File: src/rtl/pipe_scoreboard_ctrl.sv
// Hazard/interlock controller for a 5-stage in-order pipeline: scoreboard, forwarding, load-use stall, freeze, branch flush.
// Optional macro PIPE_SCB_PERF_CNT_EN adds saturating stall/freeze/flush performance counters.
module pipe_scoreboard_ctrl #(
    parameter int ADDR_W   = 5,
    parameter int NUM_REGS = 32,
    parameter int DEPTH    = 3,
    parameter int CNT_W    = 32
) (
    input  logic              clk,
    input  logic              reset,
    input  logic              id_valid,
    input  logic [ADDR_W-1:0] id_rs,
    input  logic [ADDR_W-1:0] id_rt,
    input  logic              id_uses_rs,
    input  logic              id_uses_rt,
    input  logic              id_reg_write,
    input  logic [ADDR_W-1:0] id_rd,
    input  logic              id_mem_read,
    input  logic              ex_branch_taken,
    input  logic              ext_stall,
`ifdef PIPE_SCB_PERF_CNT_EN
    output logic [CNT_W-1:0]  stall_cnt,
    output logic [CNT_W-1:0]  freeze_cnt,
    output logic [CNT_W-1:0]  flush_cnt,
`endif
    output logic              issue,
    output logic              stall,
    output logic              flush_if_id,
    output logic              flush_id_ex,
    output logic [1:0]        fwd_a_sel,
    output logic [1:0]        fwd_b_sel
);

    typedef struct packed {
        logic              v;
        logic [ADDR_W-1:0] rd;
        logic              ld;
    } entry_t;

    entry_t            sb_reg [DEPTH];
    logic [DEPTH-1:0]  match_a;
    logic [DEPTH-1:0]  match_b;
    logic              lu_stall;

    generate
        if (NUM_REGS != (1 << ADDR_W) || DEPTH < 2 || CNT_W < 1) begin : g_bad_cfg
            $error("pipe_scoreboard_ctrl: illegal parameter combination");
        end
    endgenerate

    // Entry 0 is the instruction in EX; higher indices are older instructions.
    always_ff @(posedge clk or negedge reset) begin
        if (!reset) begin
            for (int k = 0; k < DEPTH; k++) begin
                sb_reg[k] <= '0;
            end
        end else if (!ext_stall) begin
            sb_reg[0].v  <= issue && id_reg_write && (id_rd != '0);
            sb_reg[0].rd <= id_rd;
            sb_reg[0].ld <= id_mem_read;
            for (int k = 1; k < DEPTH; k++) begin
                sb_reg[k] <= sb_reg[k-1];
            end
        end
    end

    generate
        for (genvar gi = 0; gi < DEPTH; gi++) begin : g_match
            assign match_a[gi] = sb_reg[gi].v && (sb_reg[gi].rd == id_rs) && id_uses_rs && (id_rs != '0);
            assign match_b[gi] = sb_reg[gi].v && (sb_reg[gi].rd == id_rt) && id_uses_rt && (id_rt != '0);
        end
    endgenerate

    assign lu_stall = (match_a[0] || match_b[0]) && sb_reg[0].ld;

    // Walk from oldest to youngest so the youngest (lowest k) producer wins.
    always_comb begin
        fwd_a_sel = 2'd0;
        fwd_b_sel = 2'd0;
        for (int k = DEPTH - 1; k >= 0; k--) begin
            if (match_a[k]) begin
                fwd_a_sel = (k == 0) ? (sb_reg[0].ld ? 2'd0 : 2'd1) : ((k == 1) ? 2'd2 : 2'd0);
            end
            if (match_b[k]) begin
                fwd_b_sel = (k == 0) ? (sb_reg[0].ld ? 2'd0 : 2'd1) : ((k == 1) ? 2'd2 : 2'd0);
            end
        end
    end

    always_comb begin
        issue       = 1'b0;
        stall       = 1'b0;
        flush_if_id = 1'b0;
        flush_id_ex = 1'b0;
        if (ext_stall) begin
            // Branch stays in EX while frozen, so its flush simply waits.
            stall = 1'b1;
        end else if (ex_branch_taken) begin
            flush_if_id = 1'b1;
            flush_id_ex = 1'b1;
        end else if (lu_stall) begin
            stall       = 1'b1;
            flush_id_ex = 1'b1;
        end else begin
            issue = id_valid;
        end
    end

`ifdef PIPE_SCB_PERF_CNT_EN
    // flush_cnt counts branch-flush cycles (both pipeline registers squashed).
    always_ff @(posedge clk or negedge reset) begin
        if (!reset) begin
            stall_cnt  <= '0;
            freeze_cnt <= '0;
            flush_cnt  <= '0;
        end else begin
            if (lu_stall && !ext_stall && stall_cnt != '1) begin
                stall_cnt <= stall_cnt + 1'b1;
            end
            if (ext_stall && freeze_cnt != '1) begin
                freeze_cnt <= freeze_cnt + 1'b1;
            end
            if (flush_if_id && flush_cnt != '1) begin
                flush_cnt <= flush_cnt + 1'b1;
            end
        end
    end
`endif

endmodule

File: config.mk
export PLATFORM = ihp-sg13g2
export DESIGN_NAME = pipe_scoreboard_ctrl
export DESIGN_NICKNAME = d
export VERILOG_FILES = /design/src/rtl/pipe_scoreboard_ctrl.sv
export SDC_FILE = /design/constraint.sdc
export NUM_CORES = 1
export LEC_CHECK = 0
export ABC_AREA = 1
export BUFFER_PORTS_ARGS = -buffer_cell sg13g2_buf_2
export CAP_MARGIN = 20
export CORE_AREA = 20 20 83 86
export CTS_CLUSTER_DIAMETER = 40
export DETAILED_ROUTE_END_ITERATION = 12
export DIE_AREA = 0 0 103 106
export PLACE_DENSITY = 0.78
export SLEW_MARGIN = 30
export SYNTH_ARGS = -nofsm -noshare
export SYNTH_HDL_FRONTEND = slang
export SYNTH_SLANG_ARGS = --single-unit
File: constraint.sdc
create_clock -name clk -period 1 [get_ports clk]
set_clock_uncertainty 0.1 [all_clocks]
set_input_delay 0.1 -clock clk [delete_from_list [all_inputs] [get_ports clk]]
set_output_delay 0.1 -clock clk [all_outputs]
set_load 0.02 [all_outputs]
File: ihp-sg13g2_excerpts/config.mk
# From ihp-sg13g2/config.mk (excerpt)
# A value set with ?= is a default, which the design's own settings replace.
export DONT_USE_CELLS += \
sg13g2_lgcp_1 \
sg13g2_sighold \
sg13g2_slgcp_1 \
sg13g2_dfrbp_2
export IO_PLACER_V ?= Metal2
export IO_PLACER_H ?= Metal3
export CORE_MARGIN ?= 17.5
export PLACE_DENSITY ?= 0.65
export MIN_ROUTING_LAYER    ?= Metal2
export MAX_ROUTING_LAYER    ?= Metal5
File: ihp-sg13g2_excerpts/tech.lef
# From ihp-sg13g2/lef/sg13g2_tech.lef (excerpt)
LAYER Metal2
  TYPE ROUTING ;
  DIRECTION VERTICAL ;
  PITCH 0.48 ;
  WIDTH 0.20 ;
END Metal2
LAYER Metal3
  TYPE ROUTING ;
  DIRECTION HORIZONTAL ;
  PITCH 0.42 ;
  WIDTH 0.20 ;
END Metal3
LAYER Metal4
  TYPE ROUTING ;
  DIRECTION VERTICAL ;
  PITCH 0.48 ;
  WIDTH 0.20 ;
END Metal4
LAYER Metal5
  TYPE ROUTING ;
  DIRECTION HORIZONTAL ;
  PITCH 0.42 ;
  WIDTH 0.20 ;
END Metal5
# From ihp-sg13g2/lef/sg13g2_stdcell.lef (excerpt)
SITE CoreSite
  CLASS CORE ;
  SIZE 0.48 BY 3.78 ;
END CoreSite
File: ihp-sg13g2_excerpts/setRC.tcl
# From ihp-sg13g2/setRC.tcl (excerpt)
# kohm/um and pF/um, for estimates until the routed wires are extracted.
set_layer_rc -layer Metal2 -resistance 2.53519E-03 -capacitance 1.69121E-04
set_layer_rc -layer Metal3 -resistance 1.54329E-03 -capacitance 1.82832E-04
set_layer_rc -layer Metal4 -resistance 6.31424E-04 -capacitance 1.66454E-04
set_layer_rc -layer Metal5 -resistance 6.84051E-04 -capacitance 8.57431E-05
set_wire_rc -signal -resistance 2.07259E-03 -capacitance 1.73072E-04
set_wire_rc -clock -resistance 2.48603E-03 -capacitance 1.44812E-04
File: ihp-sg13g2_excerpts/cells.lib
/* An excerpt, not the whole library; the values are those that the flow read. It holds, for a
   selection of cell families, the type with the most total area after synthesis (run 1). Some cells
   of the worst setup path after layout (run 1) are included. Some of that path's arcs have their
   delay table, in full. Further tables are examples, with their first few index points only.
   Everything else is left out. */
/* ihp-sg13g2/lib/sg13g2_stdcell_typ_1p20V_25C.lib */
library (sg13g2_stdcell_typ_1p20V_25C) {
  delay_model : table_lookup;
  capacitive_load_unit (1,pf);
  leakage_power_unit : "1pW";
  time_unit : "1ns";
  voltage_unit : "1V";
  nom_temperature : 25;
  nom_voltage : 1.2;
  operating_conditions (sg13g2_stdcell_typ_1p20V_25C) {
    process : 1;
    temperature : 25;
    voltage : 1.2;
  }
  lu_table_template (TIMING_DELAY_7x7ds1) {
    variable_1 : input_net_transition;
    variable_2 : total_output_net_capacitance;
  }
  power_lut_template (passive_POWER_7x1ds1) {
    variable_1 : input_transition_time;
  }
  cell (sg13g2_and3_1) {
    area : 12.7008;
    pin (X) {
      direction : "output";
      function : "(A*B*C)";
      timing () {
        related_pin : "A";
        timing_sense : positive_unate;
        timing_type : combinational;
        cell_fall (TIMING_DELAY_7x7ds1) {
          index_1 ("0.0186, 0.0966, 0.174, 0.3294, 0.6408, 1.263, 2.5074");
          index_2 ("0.001, 0.0234, 0.039, 0.0648, 0.108, 0.18, 0.3");
          values ( \
            "0.0603311, 0.11736, 0.152359, 0.209954, 0.305861, 0.465554, 0.731839", \
            "0.0950463, 0.153547, 0.18865, 0.246168, 0.342223, 0.501956, 0.768754", \
            "0.117302, 0.177467, 0.212699, 0.270265, 0.366204, 0.526106, 0.792165", \
            "0.148083, 0.212674, 0.248002, 0.305694, 0.401699, 0.561547, 0.82798", \
            "0.188985, 0.262033, 0.298036, 0.355207, 0.450967, 0.610199, 0.876677", \
            "0.238122, 0.325056, 0.362373, 0.420243, 0.516256, 0.675306, 0.940994", \
            "0.29496, 0.403625, 0.446033, 0.507632, 0.604822, 0.764567, 1.03049" \
          );
        }
      }
    }
    pin (A) {
      direction : "input";
      capacitance : 0.00253572;
    }
    pin (B) {
      direction : "input";
      capacitance : 0.00251441;
    }
    pin (C) {
      direction : "input";
      capacitance : 0.00252248;
    }
  }
  cell (sg13g2_dfrbpq_1) {
    area : 48.9888;
    cell_leakage_power : 510.516;
    pin (Q) {
      direction : "output";
      function : "IQ";
    }
    pin (CLK) {
      direction : "input";
      capacitance : 0.00276968;
      internal_power () {
        rise_power (passive_POWER_7x1ds1) {
          index_1 ("0.0186, 0.0966, 0.174");
          values ( \
            "0.0110468, 0.0106605, 0.0106869" \
          );
        }
      }
    }
    pin (D) {
      direction : "input";
      capacitance : 0.00141962;
    }
    pin (RESET_B) {
      direction : "input";
      capacitance : 0.00508666;
    }
    ff (IQ,IQN) {
      clear : "RESET_B'";
      clocked_on : "CLK";
      next_state : "D";
    }
  }
  cell (sg13g2_inv_4) {
    area : 10.8864;
    pin (Y) {
      direction : "output";
      function : "!(A)";
      timing () {
        related_pin : "A";
        timing_sense : negative_unate;
        timing_type : combinational;
        cell_fall (TIMING_DELAY_7x7ds1) {
          index_1 ("0.0186, 0.0966, 0.174, 0.3294, 0.6408, 1.263, 2.5074");
          index_2 ("0.001, 0.0936, 0.156, 0.2592, 0.432, 0.72, 1.2");
          values ( \
            "0.0162646, 0.0721143, 0.106943, 0.164463, 0.260761, 0.421334, 0.688736", \
            "0.0319803, 0.117677, 0.155566, 0.214491, 0.310953, 0.471342, 0.73874", \
            "0.0399339, 0.151627, 0.196367, 0.260684, 0.359729, 0.520436, 0.787565", \
            "0.0498548, 0.202455, 0.260076, 0.338028, 0.4494, 0.616963, 0.884761", \
            "0.0632911, 0.277363, 0.355427, 0.458509, 0.59727, 0.791468, 1.07765", \
            "0.0809626, 0.381209, 0.492814, 0.63427, 0.822692, 1.06998, 1.41155", \
            "0.10351, 0.516585, 0.67809, 0.883321, 1.14304, 1.48649, 1.93155" \
          );
        }
      }
    }
    pin (A) {
      direction : "input";
      capacitance : 0.0112211;
    }
  }
  cell (sg13g2_nand2_1) {
    area : 7.2576;
    cell_leakage_power : 81.2456;
    pin (Y) {
      direction : "output";
      function : "!(A*B)";
    }
    pin (A) {
      direction : "input";
      capacitance : 0.00288593;
    }
    pin (B) {
      direction : "input";
      capacitance : 0.00297812;
    }
  }
  cell (sg13g2_nand2_2) {
    area : 10.8864;
    pin (Y) {
      direction : "output";
      function : "!(A*B)";
      timing () {
        related_pin : "B";
        timing_sense : negative_unate;
        timing_type : combinational;
        cell_fall (TIMING_DELAY_7x7ds1) {
          index_1 ("0.0186, 0.0966, 0.174, 0.3294, 0.6408, 1.263, 2.5074");
          index_2 ("0.001, 0.0468, 0.078, 0.1296, 0.216, 0.36, 0.6");
          values ( \
            "0.0335398, 0.133185, 0.199677, 0.309473, 0.493418, 0.799786, 1.31017", \
            "0.0573555, 0.170153, 0.237361, 0.347459, 0.53152, 0.838136, 1.34871", \
            "0.0707263, 0.201703, 0.271956, 0.383336, 0.567648, 0.874229, 1.38559", \
            "0.0874377, 0.253501, 0.332187, 0.450887, 0.638709, 0.946017, 1.45676", \
            "0.109149, 0.33448, 0.431088, 0.567201, 0.771483, 1.08904, 1.60204", \
            "0.141235, 0.454795, 0.580609, 0.752435, 0.993675, 1.34648, 1.8855", \
            "0.190172, 0.620193, 0.797667, 1.02807, 1.33693, 1.76615, 2.37824" \
          );
        }
      }
    }
    pin (A) {
      direction : "input";
      capacitance : 0.00559162;
    }
    pin (B) {
      direction : "input";
      capacitance : 0.00571313;
    }
  }
  cell (sg13g2_nor2_1) {
    area : 7.2576;
    cell_leakage_power : 82.9235;
    pin (Y) {
      direction : "output";
      function : "!(A+B)";
    }
    pin (A) {
      direction : "input";
      capacitance : 0.00304068;
    }
    pin (B) {
      direction : "input";
      capacitance : 0.00291906;
    }
  }
}
# Cells and area after synthesis (run 1), for the excerpt's cell types
[synth_cells_by_type] cell_type="dfrbpq_1" count=13 area_um2=636.9
[synth_cells_by_type] cell_type="nand2_1" count=22 area_um2=159.7
[synth_cells_by_type] cell_type="nor2_1" count=17 area_um2=123.4
[synth_cells_by_type] cell_type="inv_4" count=6 area_um2=65.3
[synth_cells_by_type] cell_type="nand2_2" count=6 area_um2=65.3
[synth_cells_by_type] cell_type="and3_1" count=1 area_um2=12.7
[synth_cells_by_type] cell_type="other types (16)" count=62 area_um2=649.5
[synth_cells_by_type] cell_type="all cells" count=127 area_um2=1712.7

# Slew, load and delay along the final worst setup path (run 1)
# Loads are pin plus wire capacitance. Wire resistance can move a delay away from a plain table lookup.
[layout_launch] path_type="register to output" launch_clk_at_ns=0.1718
[layout_path_arcs] cell_type="dfrbpq_2" arc="CLK -> Q" edges="rise -> rise" input_wire_delay_ns=0.0000 in_slew_ns=0.0741 fanout=2 load_cap_pF=0.0162 arc_delay_ns=0.2178 out_arrival_ns=0.3896
[layout_path_arcs] cell_type="inv_4" arc="A -> Y" edges="rise -> fall" input_wire_delay_ns=0.0002 in_slew_ns=0.0457 fanout=5 load_cap_pF=0.0293 arc_delay_ns=0.0417 out_arrival_ns=0.4315
[layout_path_arcs] cell_type="nand2_1" arc="A -> Y" edges="fall -> rise" input_wire_delay_ns=0.0005 in_slew_ns=0.0323 fanout=1 load_cap_pF=0.0064 arc_delay_ns=0.0428 out_arrival_ns=0.4748
[layout_path_arcs] cell_type="nand3_1" arc="A -> Y" edges="rise -> fall" input_wire_delay_ns=0.0001 in_slew_ns=0.0429 fanout=1 load_cap_pF=0.0055 arc_delay_ns=0.0797 out_arrival_ns=0.5546
[layout_path_arcs] cell_type="nor2_1" arc="B -> Y" edges="fall -> rise" input_wire_delay_ns=0.0001 in_slew_ns=0.0704 fanout=1 load_cap_pF=0.0069 arc_delay_ns=0.0875 out_arrival_ns=0.6422
[layout_path_arcs] cell_type="nand2_2" arc="B -> Y" edges="rise -> fall" input_wire_delay_ns=0.0001 in_slew_ns=0.0802 fanout=2 load_cap_pF=0.0100 arc_delay_ns=0.0738 out_arrival_ns=0.7160
[layout_path_arcs] cell_type="nand2_2" arc="B -> Y" edges="fall -> rise" input_wire_delay_ns=0.0001 in_slew_ns=0.0473 fanout=1 load_cap_pF=0.0072 arc_delay_ns=0.0433 out_arrival_ns=0.7594
[layout_path_arcs] cell_type="nand2_2" arc="A -> Y" edges="rise -> fall" input_wire_delay_ns=0.0001 in_slew_ns=0.0326 fanout=4 load_cap_pF=0.0222 arc_delay_ns=0.0797 out_arrival_ns=0.8391
[layout_path_arcs] cell_type="and3_1" arc="A -> X" edges="fall -> fall" input_wire_delay_ns=0.0003 in_slew_ns=0.0812 fanout=1 load_cap_pF=0.0108 arc_delay_ns=0.1135 out_arrival_ns=0.9529
[layout_path_arcs] cell_type="buf_8" arc="A -> X" edges="fall -> fall" input_wire_delay_ns=0.0002 in_slew_ns=0.0443 fanout=1 load_cap_pF=0.0255 arc_delay_ns=0.0838 out_arrival_ns=1.0369
[layout_capture] arrival_time_ns=1.0374 t_required_ns=0.8000 slack_ns=-0.2374

==> summary.md, run 1 <==
| Metric | Value |
|---|---|
| Status | `finished, violations left` |
| Failing checks | `negative setup slack` |
| F_max | `about 0.81 GHz` |
| Area growth from synthesis to final layout | `35.4%` |
| Clock input transition at the sequential cells of the worst setup and hold paths | `~0.070 ns` |
| Cell area after synthesis | `roughly 1700 um^2` |
| Average via count per standard cell | `5.38` |
| Final Critical Period | `roughly 1.2 ns` |
| First-pass iteration count of the detailed router | `4` |
| Launch point of the worst hold path | `id_mem_read` |
| Total wire length after detailed routing | `about 4 mm` |
| Number of warnings printed during yosys synthesis | `1` |
| Area share of and/or/nand/nor cells after synthesis | `35.3%` |
| Number of nets in the finished design | `roughly 210` |
| Type of the setup path with the least slack | `reg2out` |
| HPWL Detailed | `~3.2 mm` |
| Cell count after synthesis | `roughly 130` |
| Logic depth of the worst register-to-register path | `10` |
| Mapped Avg Cell Area | `13.5 um^2` |
| Count of distinct cell types in the synthesized netlist | `22` |
| Actual transition at the worst max-transition pin | `0.185 ns` |
| H-tree levels | `1` |
| Share of the synthesized area in the top cell type | `between 30% and 40%` |
| Number of max-fanout violations in the final report | `0` |
| Combinational family with the most area after synthesis | `simple AND/OR/NAND/NOR gates` |
| Global-route wire length before repair | `approximately 6.3 mm` |
| Setup TNS | `-1.39 ns` |
| ANT nets after route | `0` |
| RSZ-0062 raised after global routing | `true` |
| Tot Pwr | `about 1.2 mW` |
| Clock tree from TritonCTS | `done` |
| Crit Path Max Fanout | `5` |
| Hold crit path type | `in2reg` |
| Root buffer cell | `buf_2` |
| Metal2 Wirelength | `between 2 and 2.5 mm` |
| Flop and latch count out of synthesis | `13` |
| Remaining global-route overflow | `0` |
| Global-route total usage across every layer | `between 5 and 6%` |
| Cell Area, Placed | `around 2100 um^2` |
| Final core area utilization | `61.4%` |
| Routed wl Metal4 | `118 um` |
| Compound-gate portion of the synthesized area | `about 6.9%` |
| Slew Viols, Final | `0` |
| Number of fill cells in the layout | `~230` |
| R2R setup slack | `-0.05 ns` |
| Share of the synthesized netlist area taken by xor and xnor gates | `under 10%` |
| Vias | `984` |
| Hold slack final | `0.0161 ns` |
| Multiplexer share of the synthesized area | `under 10%` |
| Endpoint of the most critical register-to-register path | `sb_reg[20]` |
| Core area | `3770 um^2` |
| Routed wire length per instance | `about 22 um` |
| Reported leakage power | `between 100 and 150 nW` |
| Fraction of the yosys area taken by sequential cells | `a little under two fifths` |
| Clock tree sinks | `13` |
| Arrival time at the worst endpoint | `roughly 1.0 ns` |
| Die area | `around 11000 um^2` |
| Pin count of the biggest net entering global routing | `8` |
| Number of buffers added by the clock tree synthesis step | `3` |
| Ratio of cells with drive above 1 in the final layout | `between 40 and 50%` |
| Final cycle utilization of the critical path | `124%` |
| Data required time of the critical path | `about 0.8 ns` |
| Flip-flop count of the largest register after layout | `13` |
| Vertical die dimension | `106 um` |
| VDD IR-drop max | `between 10 and 15 mV` |
| Routed length on Metal3 | `around 1.7 mm` |
| Terminating pin of the worst hold path | `sb_reg[14]` |
| Final hold violations | `0` |
| Source of the worst register-to-register timing path | `sb_reg[18]` |
| Min-Delay Path Depth | `2` |
| Most area-consuming cells after synthesis | `dfrbpq_1 (37%), nand2_1 (9.3%), nor2_1 (7.2%), xnor2_1 (6.8%), mux2_1 (5.3%)` |
| Maximum root-to-sink buffer count | `2` |
| IO Port Bufs | `31` |
| Cell Rows | `16` |
| Clock latency at the later pin of the worst-skew pair | `roughly 0.17 ns` |
| Number of design rule violations left after detail routing | `0` |
| Leading cell types in the layout, fill and taps excluded | `buf_2 (34), nand2_1 (20), buf_1 (18)` |
| Post-synth top area cell | `dfrbpq_1` |
| # Max-Cap Violations | `0` |
| Final design area excluding fillers | `approximately 2300 um^2` |
| Final weighted congestion of routability-driven global placement | `0.583` |
| Die X | `about 100 um` |
| Number of endpoints failing setup at the final stage | `8` |
| Kind of end point of the critical path | `output port` |
| Ports placed on the boundary | `32` |
| Number of well-tap cells placed | `0` |
| CP startpoint kind | `register` |
| Ant diodes | `0` |
| Worst relative slew slack | `roughly 93%` |
| Post-route setup slack | `-0.237 ns` |
| Starting density of the core | `a little under half` |
| Most common library cell in the layout ignoring fill and taps | `buf_2` |
| Number of global-route vias before repair | `1045` |
| Antenna violations before repair | `0` |
| Initial drt markers | `between 70 and 80` |
| Mapped Nets | `around 150` |
| Power density cells | `approximately 520 nW/um^2` |
==> per-stage QoR <==
stage	setup slack, ns	std cells
floorplan	0.0168	127
global placement	-0.0376	173
detailed placement	-0.0985	173
CTS	-0.233	182
global route	-0.323	183
finish	-0.237	183
==> cells by family after synthesis <==
logic type,after synthesis
and+or+nand+nor,69
muxes,5
xor gates and xnor gates,8
DFF,13
AOI/OAI and AO/OA,12
buffers and inverters,20
==> power breakdown <==
part           internal [mW]  switching, mW  total [mW]
logic                  0.124          0.131       0.255
clock network         0.0634          0.105       0.168
registers              0.756         0.0293       0.786
total                  0.944          0.265        1.21
==> metal layers <==
layer / track usage (%) / share of wire [%] / vias to the layer above
Metal1: - / - / 532
Metal2: 13.8 / 53 / 435
Metal3: 8.03 / 44 / 17
Metal4: 0 / 3.0 / 0
Metal5: 0 / 0 / -
==> area by class of cell <==
type	count	area [um^2]	area share, %
multi-input cells	94	994	42.9
clock inverters	1	5.44	0.235
clock buffers	3	27.2	1.17
inverters	18	132	5.71
flip-flops and latches	13	651	28.1
repair buffers	54	508	21.9
==> Yosys cell counts (all sizes together) <==
cell     n
a21oi    4
a221oi   1
a22oi    2
and3     1
buf      2
dfrbpq  13
inv     18
mux2     5
nand2   28
nand3    3
nand3b   2
nand4    4
nor2    25
nor2b    2
nor4     3
o21ai    5
or2      1
xnor2    8
==> critical path, cell delays in order (launching register included) <==
cell      delay, ns
dfrbpq_2       0.22
inv_4          0.04
nand2_1        0.04
nand3_1        0.08
nor2_1         0.09
nand2_2        0.07
nand2_2        0.04
nand2_2        0.08
and3_1         0.11
buf_8          0.08
==> how the worst max path moves through the flow <==
| stage | slack, ns | startpoint | cells past startpoint | to |
|---|---|---|---|---|
| floorplan | 0.02 | sb_reg[18] | 8 | fwd_b_sel[1] |
| global placement | -0.04 | sb_reg[15] | 10 | sb_reg[20] |
| detailed placement | -0.1 | sb_reg[15] | 9 | flush_id_ex |
| CTS | -0.23 | sb_reg[18] | 10 | issue |
| global route | -0.32 | sb_reg[18] | 10 | issue |
| finish | -0.24 | sb_reg[18] | 9 | issue |
==> what timing repair did <==
action / in CTS / in global routing
pin swaps: 7 / 11
hold endpoints to repair: 2 / 1
endpoints found under the setup margin: 8 / 8
setup buffers: 3 / 1
gates resized for setup: 18 / 5
hold buffers: 2 / 1
Note: power is estimated with default switching activity, not from simulation.
==> run 2: changes to the inputs <==
==> constraint.sdc (replaced) <==
create_clock -name clk -period 1 [get_ports clk]
set_clock_uncertainty 0.1 [all_clocks]
set_input_delay 0.1 -clock clk [delete_from_list [all_inputs] [get_ports clk]]
set_output_delay 0.1 -clock clk [all_outputs]
set_load 0.01 [all_outputs]
==> run 2 against run 1 <==
  * The run still ends with negative setup slack unresolved
  * Combinational power shrank 6%
  * First-iteration DRC count shrank 35%
  * Sequential power is essentially flat
  * Maximum frequency grew 3.2%
  * Critical path depth shrank 1
  * Design area shrank 4.0%
  * Cell count shrank 2.7%
  * Utilization shrank 2.5 points
  * Die area is the same
  * Routed wire length shrank 4.6%
  * Setup slack gained 0.038 ns
==> summary.md, run 2 (synthesis gave the netlist of run 1 again) <==
| Metric | Value |
|---|---|
| Status | `finished, violations left` |
| Failing checks | `negative setup slack` |
| ANT nets after route | `0` |
| Data required time of the critical path | `0.80 ns` |
| Final hold violations | `0` |
| Ordered list of cells on the worst path | `xnor2_1 -> nand2_1 -> nor2_2 -> nand2_2 -> nand2_2 -> nand2_2 -> a21oi_1 -> buf_2` |
| Number of global-route vias before repair | `around 1000` |
| Vertical die dimension | `about 110 um` |
| Clock input transition at the sequential cells of the worst setup and hold paths | `~0.070 ns` |
| Maximum root-to-sink buffer count | `2` |
| Min-Delay Path Depth | `3` |
| Final Critical Period | `between 1 and 1.5 ns` |
| Arrival time at the worst endpoint | `1.00 ns` |
| VDD IR-drop max | `between 10 and 15 mV` |
| Number of well-tap cells placed | `0` |
| Clock tree from TritonCTS | `done` |
| Flip-flop count of the largest register after layout | `13` |
| IO Port Bufs | `31` |
| Final weighted congestion of routability-driven global placement | `roughly 0.58` |
| Kind of end point of the critical path | `output port` |
| Remaining global-route overflow | `0` |
| Hold crit path type | `in2reg` |
| Global-route total usage across every layer | `4.95%` |
| Number of max-fanout violations in the final report | `0` |
| Total wire length after detailed routing | `around 3.8 mm` |
| Die X | `a little over 100 um` |
| Core area | `roughly 3800 um^2` |
| Leading cell types in the layout, fill and taps excluded | `buf_2 (36), nand2_1 (19), nor2_2 (16), buf_1 (16), inv_1 (11)` |
| Initial drt markers | `50` |
| Die area | `10900 um^2` |
| Clock tree sinks | `13` |
| Launch point of the worst hold path | `id_rd[2]` |
| Logic depth of the worst register-to-register path | `9` |
| F_max | `~0.83 GHz` |
| Ports placed on the boundary | `32` |
| Slew Viols, Final | `0` |
| Worst path top cell family by delay | `simple AND/OR/NAND/NOR gates` |
| Most common cell type on the critical path | `nand2_2` |
| Count of buffer and inverter cells on the critical path | `1` |
| Most common library cell in the layout ignoring fill and taps | `buf_2` |
| Power density cells | `between 500 and 600 nW/um^2` |
| Clock latency at the later pin of the worst-skew pair | `around 0.16 ns` |
| Placed insts | `170` |
| H-tree levels | `1` |
| Actual transition at the worst max-transition pin | `about 0.17 ns` |
| CP max-delay cell | `dfrbpq_2` |
| Antenna violations before repair | `0` |
| Average via count per standard cell | `5.36` |
| DP Worst Slack | `-0.0538 ns` |
| Number of nets in the finished design | `between 200 and 250` |
| Crit Path Max Fanout | `4` |
| Final core area utilization | `between 50% and 60%` |
| Number of endpoints failing setup at the final stage | `8` |
| Root buffer cell | `buf_2` |
| Count of placed standard cells in the final layout, fillers left out | `178` |
| Source of the worst register-to-register timing path | `sb_reg[19]` |
| Number of design rule violations left after detail routing | `0` |
| Pin count of the biggest net entering global routing | `9` |
| Global-route wire length before repair | `around 6 mm` |
| Cell Rows | `16` |
| Ant diodes | `0` |
| Starting density of the core | `between 40 and 50%` |
| Ratio of cells with drive above 1 in the final layout | `about 44%` |
| Tot Pwr | `about 1.2 mW` |
| Type of the setup path with the least slack | `reg2out` |
| Number of buffers added by the clock tree synthesis step | `3` |
| Vias | `roughly 950` |
| RSZ-0062 raised after global routing | `true` |
| HPWL Detailed | `~3.2 mm` |
| R2R setup slack | `-0.04 ns` |
| Post-route setup slack | `-0.199 ns` |
| Setup TNS | `-1.20 ns` |
| Worst setup startpoint | `sb_reg[19]` |
| # Max-Cap Violations | `0` |
| Routed wire length per instance | `21.2 um` |
| First-pass iteration count of the detailed router | `4` |
| Worst path max stage delay | `0.22 ns` |
| Terminating pin of the worst hold path | `sb_reg[17]` |
| Reported leakage power | `between 100 and 150 nW` |
| CP startpoint kind | `register` |
| Final cycle utilization of the critical path | `120%` |
| Number of hold buffers added after CTS | `0` |
| Endpoint of the most critical register-to-register path | `sb_reg[20]` |
| Area growth from synthesis to final layout | `30.0%` |
| Worst relative slew slack | `between 90 and 100%` |
==> run 2: per-layer routing <==
metal	up-vias	GRT usage [%]	wire length [um]
Metal1	520	-	-
Metal2	426	11.9	2000
Metal3	8	8.39	1750
Metal4	0	0	21
Metal5	-	0	0
==> run 2: final cells by class <==
| class | instances | area, um^2 |
|---|---|---|
| Fill cell | 213 | 1550 |
| Multi-Input combinational cell | 94 | 996 |
| Sequential cell | 13 | 648 |
| Timing Repair Buffer | 49 | 415 |
| Inverter | 18 | 134 |
| Clock buffer | 3 | 27.2 |
| Clock inverter | 1 | 5.44 |
==> run 2: worst register-to-register path: stages, from the launching register on <==
cell	delay (ns)
dfrbpq_2	0.22
xnor2_1	0.09
nand2_1	0.09
nor2_2	0.08
nand2_2	0.06
nand2_2	0.04
nand2_2	0.08
buf_1	0.09
nand4_1	0.04
nand2_1	0.04
==> run 2: metrics by stage <==
step	hold WS [ns]	instance area, um^2
after floorplan	0.0970	1710
after global placement	0.181	2080
after detailed placement	0.188	2080
after CTS	0.00939	2160
after global routing	0.00460	2230
final	0.00953	2230
==> run 2: how the worst max path moves through the flow <==
stage / to / slack, ns / depth (start not counted)
floorplan: flush_id_ex / 0.1 / 8
global placement: fwd_b_sel[1] / -0.0004 / 9
detailed placement: flush_id_ex / -0.05 / 8
CTS: issue / -0.19 / 8
global route: flush_id_ex / -0.29 / 8
finish: stall / -0.20 / 8
==> run 2: power by group <==
part / switching [mW] / total (mW) / internal, mW
clock: 0.0965 / 0.160 / 0.0632
combinational: 0.127 / 0.239 / 0.112
sequential: 0.0299 / 0.784 / 0.754
total: 0.253 / 1.18 / 0.930
==> run 2: timing repair <==
item | 4_1_cts | 5_1_grt
gates cloned | 0 | 0
resized for setup | 12 | 10
setup buffers | 2 | 3
pin swaps | 8 | 4
setup endpoints to repair | 8 | 8
